### src/rtl/rgb_conv_sequencer.sv
// Frame controller for the 3-channel 3x3 systolic convolution array: loads kernels, streams
// 3-row bands column by column, tags combined RGB results and flags completion/protocol errors.
module rgb_conv_sequencer #(
  parameter int unsigned IMG_W        = 224,
  parameter int unsigned IMG_H        = 224,
  parameter int unsigned WLOAD_CYCLES = 1,
  parameter int unsigned DRAIN_MAX    = 16,
  parameter int unsigned CW           = 8
) (
  input  logic          clk,
  input  logic          rst,
  input  logic          start,
  output logic          busy,
  output logic          done,
  output logic          load_weight,
  output logic          start_conv,
  output logic          col,
  input  logic          src_valid,
  output logic          src_ready,
  output logic [CW-1:0] src_row,
  output logic [CW-1:0] src_col,
  input  logic          conv_valid,
  output logic [CW-1:0] out_row,
  output logic [CW-1:0] out_col,
  output logic          out_last,
  output logic          error
);

  localparam int unsigned TMax = (DRAIN_MAX > WLOAD_CYCLES) ? DRAIN_MAX : WLOAD_CYCLES;
  localparam int unsigned TW   = $clog2(TMax + 1);
  localparam int unsigned CW1  = CW + 1;

  localparam logic [CW:0]   ColEnd   = CW1'(IMG_W);
  localparam logic [CW-1:0] ColLast  = CW'(IMG_W - 1);
  localparam logic [CW-1:0] OutFull  = CW'(IMG_W - 2);
  localparam logic [CW-1:0] OutLast  = CW'(IMG_W - 3);
  localparam logic [CW-1:0] BandLast = CW'(IMG_H - 3);
  localparam logic [TW-1:0] WloadEnd = TW'(WLOAD_CYCLES - 1);
  localparam logic [TW-1:0] DrainEnd = TW'(DRAIN_MAX - 1);

  typedef enum logic [2:0] {StIdle, StLoadW, StStream, StDrain, StGap, StFinish} state_e;

  state_e        state_q, state_d;
  logic [CW-1:0] band_q, band_d;
  logic [CW-1:0] col_cnt_q, col_cnt_d;
  logic [CW-1:0] out_cnt_q, out_cnt_d;
  logic [TW-1:0] tmr_q, tmr_d;
  logic          error_q, error_d;
  logic          err_set;

  always_ff @(posedge clk or negedge rst) begin
    if (!rst) begin
      state_q   <= StIdle;
      band_q    <= '0;
      col_cnt_q <= '0;
      out_cnt_q <= '0;
      tmr_q     <= '0;
      error_q   <= 1'b0;
    end else begin
      state_q   <= state_d;
      band_q    <= band_d;
      col_cnt_q <= col_cnt_d;
      out_cnt_q <= out_cnt_d;
      tmr_q     <= tmr_d;
      error_q   <= error_d;
    end
  end

  assign busy        = (state_q == StLoadW) || (state_q == StStream) ||
                       (state_q == StDrain) || (state_q == StGap);
  assign done        = (state_q == StFinish);
  assign load_weight = (state_q == StLoadW);
  assign start_conv  = (state_q == StStream) || (state_q == StDrain);
  assign src_ready   = (state_q == StStream) && ({1'b0, col_cnt_q} < ColEnd);
  assign col         = src_valid && src_ready;
  assign src_row     = band_q;
  assign src_col     = col_cnt_q;
  assign error       = error_q;

  // Result tag is combinational so it lines up with the array's conv_valid cycle.
  assign out_row  = conv_valid ? band_q : '0;
  assign out_col  = conv_valid ? out_cnt_q : '0;
  assign out_last = conv_valid && (band_q == BandLast) && (out_cnt_q == OutLast);

  always_comb begin
    state_d   = state_q;
    band_d    = band_q;
    col_cnt_d = col_cnt_q;
    out_cnt_d = out_cnt_q;
    tmr_d     = tmr_q + 1'b1;
    error_d   = error_q;
    err_set   = 1'b0;

    unique case (state_q)
      StIdle: begin
        tmr_d = '0;
        if (start) begin
          state_d   = StLoadW;
          band_d    = '0;
          col_cnt_d = '0;
          out_cnt_d = '0;
          error_d   = 1'b0;
        end
      end
      StLoadW: begin
        if (tmr_q == WloadEnd) begin
          state_d = StStream;
          tmr_d   = '0;
        end
      end
      StStream: begin
        tmr_d = '0;
        if (col) begin
          col_cnt_d = col_cnt_q + 1'b1;
          if (col_cnt_q == ColLast) state_d = StDrain;
        end
      end
      StDrain: begin
        // A timed-out band is abandoned as if complete, with the error flagged.
        if ((out_cnt_q == OutFull) || (tmr_q == DrainEnd)) begin
          if (out_cnt_q != OutFull) err_set = 1'b1;
          state_d = (band_q == BandLast) ? StFinish : StGap;
          tmr_d   = '0;
        end
      end
      StGap: begin
        state_d   = StStream;
        band_d    = band_q + 1'b1;
        col_cnt_d = '0;
        out_cnt_d = '0;
        tmr_d     = '0;
      end
      StFinish: begin
        state_d = StIdle;
        tmr_d   = '0;
      end
      default: state_d = StIdle;
    endcase

    if (conv_valid) begin
      if ((state_q == StIdle) || (state_q == StLoadW) || (state_q == StGap)) err_set = 1'b1;
      if (out_cnt_q == OutFull) begin
        err_set = 1'b1;
      end else if ((state_q == StStream) || (state_q == StDrain)) begin
        out_cnt_d = out_cnt_q + 1'b1;
      end
    end

    if (err_set) error_d = 1'b1;
  end

endmodule

### config.mk
export PLATFORM = asap7
export DESIGN_NAME = rgb_conv_sequencer
export DESIGN_NICKNAME = d
export VERILOG_FILES = /design/src/rtl/rgb_conv_sequencer.sv
export SDC_FILE = /design/constraint.sdc
export NUM_CORES = 1
export LEC_CHECK = 0
export ABC_AREA = 1
export BUFFER_PORTS_ARGS = -buffer_cell BUFx2_ASAP7_75t_R
export CAP_MARGIN = 10
export CORE_AREA = 1.2 1.2 13.6 7.7
export CORNER = TC
export DETAILED_ROUTE_END_ITERATION = 7
export DIE_AREA = 0 0 14.8 8.9
export HOLD_SLACK_MARGIN = 6.0
export PLACE_DENSITY = 0.76
export SETUP_SLACK_MARGIN = 30.0
export SLEW_MARGIN = 20
export SYNTH_ARGS = -nofsm -noshare
export SYNTH_HDL_FRONTEND = slang
export SYNTH_SLANG_ARGS = --single-unit
### constraint.sdc
# times in ps, capacitances in fF
create_clock -name clk -period 339 [get_ports clk]
set_clock_uncertainty 15 [all_clocks]
set_input_delay 0 -clock clk [delete_from_list [all_inputs] [get_ports clk]]
set_output_delay 0 -clock clk [all_outputs]
set_load 2 [all_outputs]
# After elaboration in Yosys (flattened, before gate mapping)
# Cells that the tools add are included.
# classes
n_reduce_logical	22
order_cmp	1
shifts	0
n_div	0
n_bitwise	0
multipliers	0
addsub	4
eq_ne	16
mux	30
# ops
op	count
$mux 8	8
$eq 8x8->1 const B	4
$pmux 8 s2	2
$add 8x1->8 const B	3
$pmux 8 s3	1
$mux 3	5
$pmux 3 s5	1
$pmux 5 s3	1
$mux 1	10
$mux 5	2
$lt 8x8->1 const B	1
$ne 8x8->1 const B	1
$logic_or 1x1->1	7
$eq 3x2->1 const B	2
$eq 3x3->1 const B	2
$ne 2x1->1 const B	3
$reduce_bool 2->1	3
$add 5x1->5 const B	1
$eq 5x4->1 const B	1
$logic_not 5->1	1
$reduce_and 5->1	1
$logic_and 1x1->1	4
$ne 2x2->1 const B	2
$reduce_and 2->1	2
other kinds (5)	5
# word_totals
ramBits	0
regBits	33
latchBits	0
mem_count	0
wordCells	79
inputBits	5
romBits	0

# Depth between registers and ports, before layout
# Gate-level depths: netlist of the first run.
# logic_depth
ltp_word	9
mapped_depth	8
mapped_depth_nobuf	7

# Worst setup path before layout of the first run
# Ideal clock, no wire load.
# synth_timing
kind	register -> register
startpoint	register state_q[0]
endpoint	register tmr_q[3]
stages_incl_launch_ff	9
path_buffers	1
arrival_time_ps	228.5
required_time_ps	303.1
period_less_slack_ps	264.5
setup_slack_ps	74.5
cell_sequence	DFFASRHQNx1 > INVx3 > AND3x1 > BUFx6f > INVx3 > NOR2x1 > AOI21x1 > NAND2x1 > AND3x1
# synth_via
elab_cells_between_ends	8
cone_classes	eq/ne (5); mux (1); reduce/logical (2)
# synth_lines
item	line	text
start, declared	43	state_e state_q, state_d;
start signal, assigned	53	state_q <= StIdle;
start signal, assigned	60	state_q <= state_d;
$eq 3x1->1	-	
net load_weight	15	output logic load_weight,
$pmux 5 s3	94	unique case (state_q)
net tmr_d[3]	47	logic [TW-1:0] tmr_q, tmr_d;
end signal, assigned	64	tmr_q <= tmr_d;
end, declared	47	
# The timed path passes the listed nets, and every way through them passes these cells.
# A chain may end at the register's enable or synchronous reset.

# Worst setup path in the final report of the first run
# layout_timing
startpoint	register state_q[0]
endpoint	output busy
# layout_via
elab_chain_cells	4
elab_cells_between_ends	7
cone_classes	eq/ne (4); reduce/logical (3)
# layout_lines
item	line	text
$eq 3x1->1 or $eq 3x2->1 (tied branches)	69	assign busy = (state_q == StLoadW) || (state_q == StStream) ||
$logic_or 1x1->1 (2 in series)	69	
$logic_or 1x1->1 (*)	70	(state_q == StDrain) || (state_q == StGap);
end, declared	13	output logic busy,
# Mark *: on every way between the ends. The rest lies on a longest branch, timed or not.

==> flow_summary.yaml, run 1 <==
critical_path:
  timing.critical_path.fanout_max: 10
  startpoint: "state_q[0]"
  crit_path_end_kind: "output port"
  path_cells: "NAND2x2 -> NOR2x1 -> OR3x1 -> BUFx2"
  critical_path_class: "reg -> out"
  cpMaxStageDelayCell: "DFFASRHQNx1"
  cp.arrival_ps: 276
  slowest_delay_ps: 88
  cp.buffers_inverters: 1
  r2r-start: "state_q[1]"
  required_ps: 324
  r2r_slack_ps: 48
  critical-path-top-delay-family: "simple AND/OR/NAND/NOR gates"
  worst_setup_path_start_kind: "register"
run_status:
  status: "finished, final reports clean"
drt:
  drtIter0Drc: 31
  antenna_left: 0
  wire_per_inst_um: 1.76
  routed_wl_um: 712
  drt-m2-wl_um: 315
  vias: 2574
  drc: 0
  wl_m3_um: 290
  drt_pass1_iterations: 3
  viasPerCell: 6.37
  wl_m4_um: 91
die:
  pin_count: 45
  start_util_pct: 43.9
  design.core.area_um2: 76.5
  die_w_um: 14.8
  die_h_um: 8.90
  die_area_um2: 132
  placementRows: 23
cts:
  clk_pin_slew_worst_paths_ps: 22
  cts_buffer_depth: 2
  htree_levels: 2
  tritoncts: "done"
  cts_buffers: 5
  clock_latency_ps: 55
  cts.sinks: 33
  cts-root-buf: "BUFx4"
synthesis:
  synth_seq_cells: 33
  syn_area_per_cell_um2: 0.127
  yosysSeqAreaShare_pct: 37.2
  synth_area_um2: 33.6
  ys_types: 34
  netlist_instances: 264
  yosys_warnings: 1
final_layout:
  final_nets: 362
  mostFrequentLayoutCells: "BUFx2 (57), NOR2x1 (46), INVx1 (43)"
  drive_gt1_share_pct: 29.3
  layout_commonest_cell: "BUFx2"
  area_delta_synth_final_pct: 21.7
  fin_cells: 404
  antennaDiodeCount: 0
  final_util_pct: 53.5
global_route:
  grt_pass1_vias: 2325
  grt_pass1_wl_um: 1130
  grt_remaining_overflow: 0
  grt_max_degree: 34
  grt_util_all_layers_pct: 6.80
power:
  peakVddDrop_uv: 5270
  power.density_nw_per_um2: 14400
  power.leakage_nw: 30.0
place:
  preCtsSetupSlack_ps: 47.5
  gp_congestion: 0.569
  io_buffers: 44
  dp.cells: 383
  dp_hpwl_um: 566
timing:
  setup_ws_ps: 48.3
  relSlewSlack_pct: 53.3
  report.final.slew_viol_count: 0
  fmax_ghz: 3.44
  fin_crit_sh_pct: 85.8
  final_hold_viol_count: 0
  setup_viol: 0
  setup_tns_ps: 0
  finalCriticalPeriod_ps: 291
  rsz0062_at_grt: "false"
  tightest_slew_ps: 150
min_path:
  worstHoldStart: "src_valid"
  hold_path_class: "in -> reg"
job:
  drv_cap: 0
layout make-up:
class	instances	area, µm²
Tap cell	46	1.34
Timing Repair Buffer	60	4.43
Clock buffer	7	0.758
Multi-Input combinational cell	173	18.0
Sequential cell	33	12.5
Tie cell	33	1.44
Clock inverter	1	0.0729
Inverter	51	2.38
Fill cell	406	35.6
power breakdown:
| part | total, mW | leakage (nW) | switching (mW) | internal, mW |
|---|---|---|---|---|
| Sequential | 0.166 | 5.01 | 0.0424 | 0.123 |
| Clock | 0.0822 | 0.981 | 0.0417 | 0.0405 |
| Combinational | 0.342 | 24.0 | 0.201 | 0.141 |
cell usage after synthesis (all sizes together):
library cell	number	share of area [%]
DFFASRHQN	33	37
NAND3	4	1.9
BUF	6	2.1
TIEHI	1	0.13
NOR3	3	1.4
AO22	1	0.39
AOI21	12	4.2
OAI22	5	2.2
AOI22	1	0.43
AND2	8	2.1
AO21	13	3.4
XOR2	6	2.9
AO31	1	0.69
OAI21	9	3.1
NAND2	26	7.1
OA21	6	1.8
AND5	1	0.35
NOR2	48	13
AO32	4	1.4
OR4	2	0.61
AND4	1	0.30
INV	51	7.1
OR3	6	1.6
XNOR2	1	0.48
AND3	15	4.3
flip-flops by register name, summed over array words and instances (netlist names):
register,count
error,1
out_cnt_q,8
src_col,8
src_row,8
state_q,3
tmr_q,5
cells by family after synthesis:
group / synth area share (%)
AOI/OAI and AO/OA: 17.6
xor gates and xnor gates: 3.34
buffers and inverters: 9.16
DFF: 37.2
other: 0.130
and+or+nand+nor: 32.6
timing repair:
action | in CTS | in global routing
setup buffers | 1 | 0
gates resized for setup | 0 | 0
hold endpoints to repair | 50 | 0
setup endpoints to repair | 1 | 0
hold buffers | 12 | 0
through the flow:
| stage | hold WS (ps) | cell area [µm²] | total power, mW |
|---|---|---|---|
| 2_1_floorplan | -36.2 | 35.0 | 0.449 |
| 3_3_place_gp | 13.6 | 39.1 | 0.498 |
| 3_5_place_dp | 13.5 | 39.1 | 0.502 |
| 4_1_cts | 8.13 | 40.9 | 0.592 |
| 5_1_grt | 9.43 | 40.9 | 0.616 |
| 6_report | 8.64 | 40.9 | 0.590 |
path summary, 6_finish.rpt:
check	depth (start not counted)	to
max	4	busy
min	5	src_col[0]
max reg2reg	7	tmr_q[3]
min reg2reg	1	src_col[7]
max in group asynchronous	5	out_cnt_q[6]
min in group asynchronous	5	tmr_q[2]
layer usage:
metal	GRT usage, %	vias up	part of all wire, %
M1	-	991	-
M2	18.4	1388	44
M3	10.9	170	41
M4	3.00	25	13
M5	1.01	0	2.1
M6	0	0	0
M7	0	-	0
tightest hold or removal path: stages:
cell,delay (ps)
BUFx2,15
BUFx2,18
BUFx2,19
AND3x2,20
OA21x2,24
(Power assumes the default switching activity.)
==> inputs of run 2 (changes only) <==
REMOVE_ABC_BUFFERS = 1   (was default)
==> run 2 against run 1 <==
Global-route usage barely moved. Final area fell by 0.18%. Sequential power barely moved. Final cell count fell by 0.25%. Largest cell class unchanged. Utilization fell by 0.095 points. Combinational power barely moved. Non-clock buffer count did not move. Die area did not move. Worst hold slack got worse by 2.1 ps.
==> flow_summary.yaml, run 2 (synthesis results as in run 1) <==
final_layout:
  layout_commonest_cell: "BUFx2"
  final-seq-area_um2: 12.5
  antennaDiodeCount: 0
  fillers: 417
  fin_cells: 403
  mostFrequentLayoutCells: "BUFx2 (57), NOR2x1 (46), INVx1 (43)"
  final_nets: 362
  multi_input_area_um2: 18.0
  final_util_pct: 53.4
  area_delta_synth_final_pct: 21.5
  drive_gt1_share_pct: 29.1
place:
  io_buffers: 44
  gp_congestion: 0.571
  dp.cells: 383
  dp_hpwl_um: 550
global_route:
  grt_pass1_wl_um: 1140
  grt_pass1_vias: 2347
  grt_max_degree: 34
  grt_util_all_layers_pct: 6.84
  grt_remaining_overflow: 0
critical_path:
  crit_path_end_kind: "output port"
  required_ps: 324
  r2r_slack_ps: 47
  cp.arrival_ps: 279
  worst_setup_path_start_kind: "register"
  timing.critical_path.fanout_max: 10
  r2r-start: "state_q[2]"
  rr_endpoint: "src_col[0]"
  critical_path_class: "reg -> out"
  rr_worst_depth: 6
power:
  power.leakage_nw: 29.9
  power.share.switching_pct: 48.0
  combPwrFrac_pct: 58.0
  power.internal_uw: 304
  clkPwrFrac_pct: 13.4
  peakVddDrop_uv: 4950
  seqPwrFrac_pct: 28.7
  power.density_nw_per_um2: 14300
  switchingPower_uw: 281
timing:
  fin_crit_sh_pct: 86.8
  relSlewSlack_pct: 52.3
  rsz0062_at_grt: "false"
  setup_tns_ps: 0
  report.final.slew_viol_count: 0
  fmax_ghz: 3.40
  tightest_slew_ps: 153
  setup_viol: 0
  holdWs_ps: 6.54
  finalCriticalPeriod_ps: 294
  final_hold_viol_count: 0
die:
  die_h_um: 8.90
  design.core.area_um2: 76.5
  die_area_um2: 132
  start_util_pct: 43.9
  pin_count: 45
  die_w_um: 14.8
  placementRows: 23
cts:
  cts-root-buf: "BUFx4"
  tritoncts: "done"
  cts_buffers: 5
  htree_levels: 2
  cts.sinks: 33
  clock_latency_ps: 55
  clk_pin_slew_worst_paths_ps: 21
  cts_buffer_depth: 2
drt:
  antenna_left: 0
  drt_pass1_iterations: 2
  drc: 0
  vias: 2603
  viasPerCell: 6.46
  routed_wl_um: 700
  wire_per_inst_um: 1.74
  drtIter0Drc: 86
min_path:
  hold_path_class: "in -> reg"
  min_to: "src_col[0]"
  worstHoldStart: "src_valid"
  min_delay_path_depth: 5
job:
  drv_cap: 0
run_status:
  status: "finished, final reports clean"
## run 2: cell types whose count changed in the layout (fill, tap and decap cells not counted)
cell   previous run  this run
INVx3             3         2
## run 2: stage by stage
| stage | setup slack [ps] | area [µm²] | power, mW |
|---|---|---|---|
| floorplan | 50.7 | 34.3 | 0.432 |
| global placement | 50.2 | 39.1 | 0.498 |
| detailed placement | 46.5 | 39.1 | 0.501 |
| CTS | 46.5 | 40.8 | 0.587 |
| global route | 35.9 | 40.8 | 0.614 |
| finish | 44.9 | 40.8 | 0.584 |
## run 2: worst max path at each step
stage                    start      endpoint  slack [ps]
finish              state_q[0]          busy          45
detailed placement  state_q[1]  out_cnt_q[1]          46
CTS                 state_q[0]          busy          47
floorplan           state_q[2]    src_col[0]          51
global route        state_q[0]          busy          36
global placement    state_q[1]  out_cnt_q[1]          50
## run 2: area by class of cell
type                            count  share of cell area [%]
Sequential cell                    33                    30.6
Tap cell                           46                    3.29
Clock buffer                        7                    1.86
Multi-Input combinational cell    173                    44.0
Tie cell                           33                    3.54
Inverter                           51                    5.82
Timing Repair Buffer               60                    10.9
## run 2: worst max-delay path, stage by stage, from the launching register on
cell and delay, ps:
DFFASRHQNx1 88, NAND2x2 31, NOR2x1 40, OR3x1 40
BUFx2 23
## run 2: power groups by stage
stage,logic (mW),registers [mW],clock network (mW)
floorplan,0.263,0.169,0
global placement,0.326,0.172,0
detailed placement,0.328,0.173,0
CTS,0.340,0.167,0.0791
global route,0.360,0.171,0.0834
finish,0.339,0.168,0.0781
## run 2: what timing repair did
action	4_1_cts	5_1_grt
endpoints found under the hold margin	49	0
setup buffers	1	0
endpoints found under the setup margin	1	0
resized for setup	0	0
hold buffers	12	0
## run 2: routing by layer
metal  wire length [µm]  global-route usage (%)  up-vias  share of wire [%]
M7                    0                       0        -                  0
M6                    0                       0        0                  0
M5                   16                   0.949        0                2.3
M4                   92                    2.91       27                 13
M3                  287                    11.5      176                 41
M2                  304                    18.0     1410                 43
M1                    -                       -      990                  -
==> inputs of run 3 (changes only) <==
RECOVER_POWER = 100   (was default)
==> run 3 against run 2 <==
Clock power hardly changed. Sequential power hardly changed. Critical path type is now reg -> reg. Sequential share of layout area is 0.18 points higher. Final area is 0.57% lower. Final cell count stayed put. Worst setup slack worse by 5.1 ps. Non-clock buffer count stayed put.
==> flow_summary.yaml, run 3 (synthesis results as in run 1) <==
cts:
  tritoncts: "done"
  cts.repair.resized: 0
  clock_latency_ps: 56
  clk_pin_slew_worst_paths_ps: 21
  cts-root-buf: "BUFx4"
  cts_buffer_depth: 2
  cts_buffers: 5
  cts.sinks: 33
  htree_levels: 2
timing:
  relSlewSlack_pct: 52.4
  rsz0062_at_grt: "false"
  fin_crit_sh_pct: 88.3
  tightest_slew_ps: 152
  holdWs_ps: 9.35
  setup_ws_ps: 39.8
  report.final.slew_viol_count: 0
  setup_viol: 0
  setup_tns_ps: 0
  fmax_ghz: 3.34
  final_hold_viol_count: 0
  finalCriticalPeriod_ps: 299
min_path:
  min_delay_path_depth: 5
  worstHoldStart: "src_valid"
  min_to: "src_col[0]"
  hold_path_class: "in -> reg"
drt:
  drc: 0
  wl_m3_um: 284
  wire_per_inst_um: 1.73
  drtIter0Drc: 85
  antenna_left: 0
  wl_m4_um: 92
  drt-m2-wl_um: 305
  routed_wl_um: 698
  vias: 2597
  drt_pass1_iterations: 2
  viasPerCell: 6.44
global_route:
  grt_remaining_overflow: 0
  grt_pass1_vias: 2347
  grt_pass1_wl_um: 1140
  grt_util_all_layers_pct: 6.84
  grt_max_degree: 34
final_layout:
  fin_area_um2: 40.6
  drive_gt1_share_pct: 27.2
  layout_commonest_cell: "BUFx2"
  final_nets: 362
  fin_cells: 403
  antennaDiodeCount: 0
  final_util_pct: 53.1
  area_delta_synth_final_pct: 20.8
  mostFrequentLayoutCells: "BUFx2 (59), INVx1 (47), NOR2x1 (46)"
power:
  power.internal_uw: 299
  clkPwrFrac_pct: 13.5
  power.leakage_nw: 29.4
  seqPwrFrac_pct: 28.8
  power.density_nw_per_um2: 14300
  switchingPower_uw: 279
  combPwrFrac_pct: 57.7
  power.share.switching_pct: 48.3
  peakVddDrop_uv: 4890
  finalPower_uw: 579
critical_path:
  worst_setup_path_start_kind: "register"
  cp.arrival_ps: 324
  crit_path_end_kind: "register"
  required_ps: 363
  timing.critical_path.fanout_max: 9
  critical_path_class: "reg -> reg"
  r2r_slack_ps: 40
  r2r-start: "state_q[2]"
  rr_endpoint: "src_col[0]"
  rr_worst_depth: 6
die:
  die_area_um2: 132
  die_h_um: 8.90
  die_w_um: 14.8
  pin_count: 45
  design.core.area_um2: 76.5
  start_util_pct: 43.9
  placementRows: 23
place:
  io_buffers: 44
  dp.cells: 383
  gp_congestion: 0.571
  preCtsSetupSlack_ps: 46.5
  dp_hpwl_um: 550
  place_area_um2: 39.1
run_status:
  status: "finished, final reports clean"
job:
  drv_cap: 0
[run 3: cell count changes in the layout (fill, tap and decap cells not counted), moves of 2 or more]
cell	change
AND3x1	+2
INVx1	+4
INVx2	-4
BUFx3	-2
BUFx2	+2
[run 3: final cells by class]
cell class / instances / area (µm²)
clock buffers: 7 / 0.758
fillers: 427 / 35.9
well taps: 46 / 1.34
repair buffers: 60 / 4.40
multi-input cells: 173 / 17.8
flip-flops and latches: 33 / 12.5
inverters: 51 / 2.32
tie cells: 33 / 1.44
[run 3: worst max-delay path by stage]
| stage | start | end | slack [ps] | cells after the start |
|---|---|---|---|---|
| floorplan | state_q[2] | src_col[0] | 51 | 6 |
| global placement | state_q[1] | out_cnt_q[1] | 50 | 6 |
| detailed placement | state_q[1] | out_cnt_q[1] | 46 | 6 |
| CTS | state_q[0] | busy | 47 | 4 |
| global route | state_q[2] | src_col[0] | 29 | 6 |
| finish | state_q[2] | src_col[0] | 40 | 6 |
[run 3: critical path, stage by stage (launching register included)]
cell and delay [ps]:
DFFASRHQNx1 79, INVx1 34, OR3x1 59, NAND2x2 24
NOR2x2 29, NAND2x1 18, OA21x2 23
[run 3: per-layer routing]
layer	vias up	global-route usage, %	part of all wire (%)
M1	990	-	-
M2	1415	18.0	44
M3	165	11.5	41
M4	27	2.91	13
M5	0	0.949	2.3
M6	0	0	0
M7	-	0	0
[run 3: power groups by stage]
stage	registers (mW)	clock network [mW]	logic, mW
after floorplan	0.169	0	0.263
after global placement	0.172	0	0.326
after detailed placement	0.173	0	0.328
after CTS	0.167	0.0791	0.340
after global routing	0.170	0.0834	0.355
final	0.167	0.0784	0.334
[run 3: repair_timing]
action,4_1_cts,5_1_grt
hold buffers,12,0
hold endpoints to repair,49,0
setup endpoints to repair,1,0
setup buffers,1,0
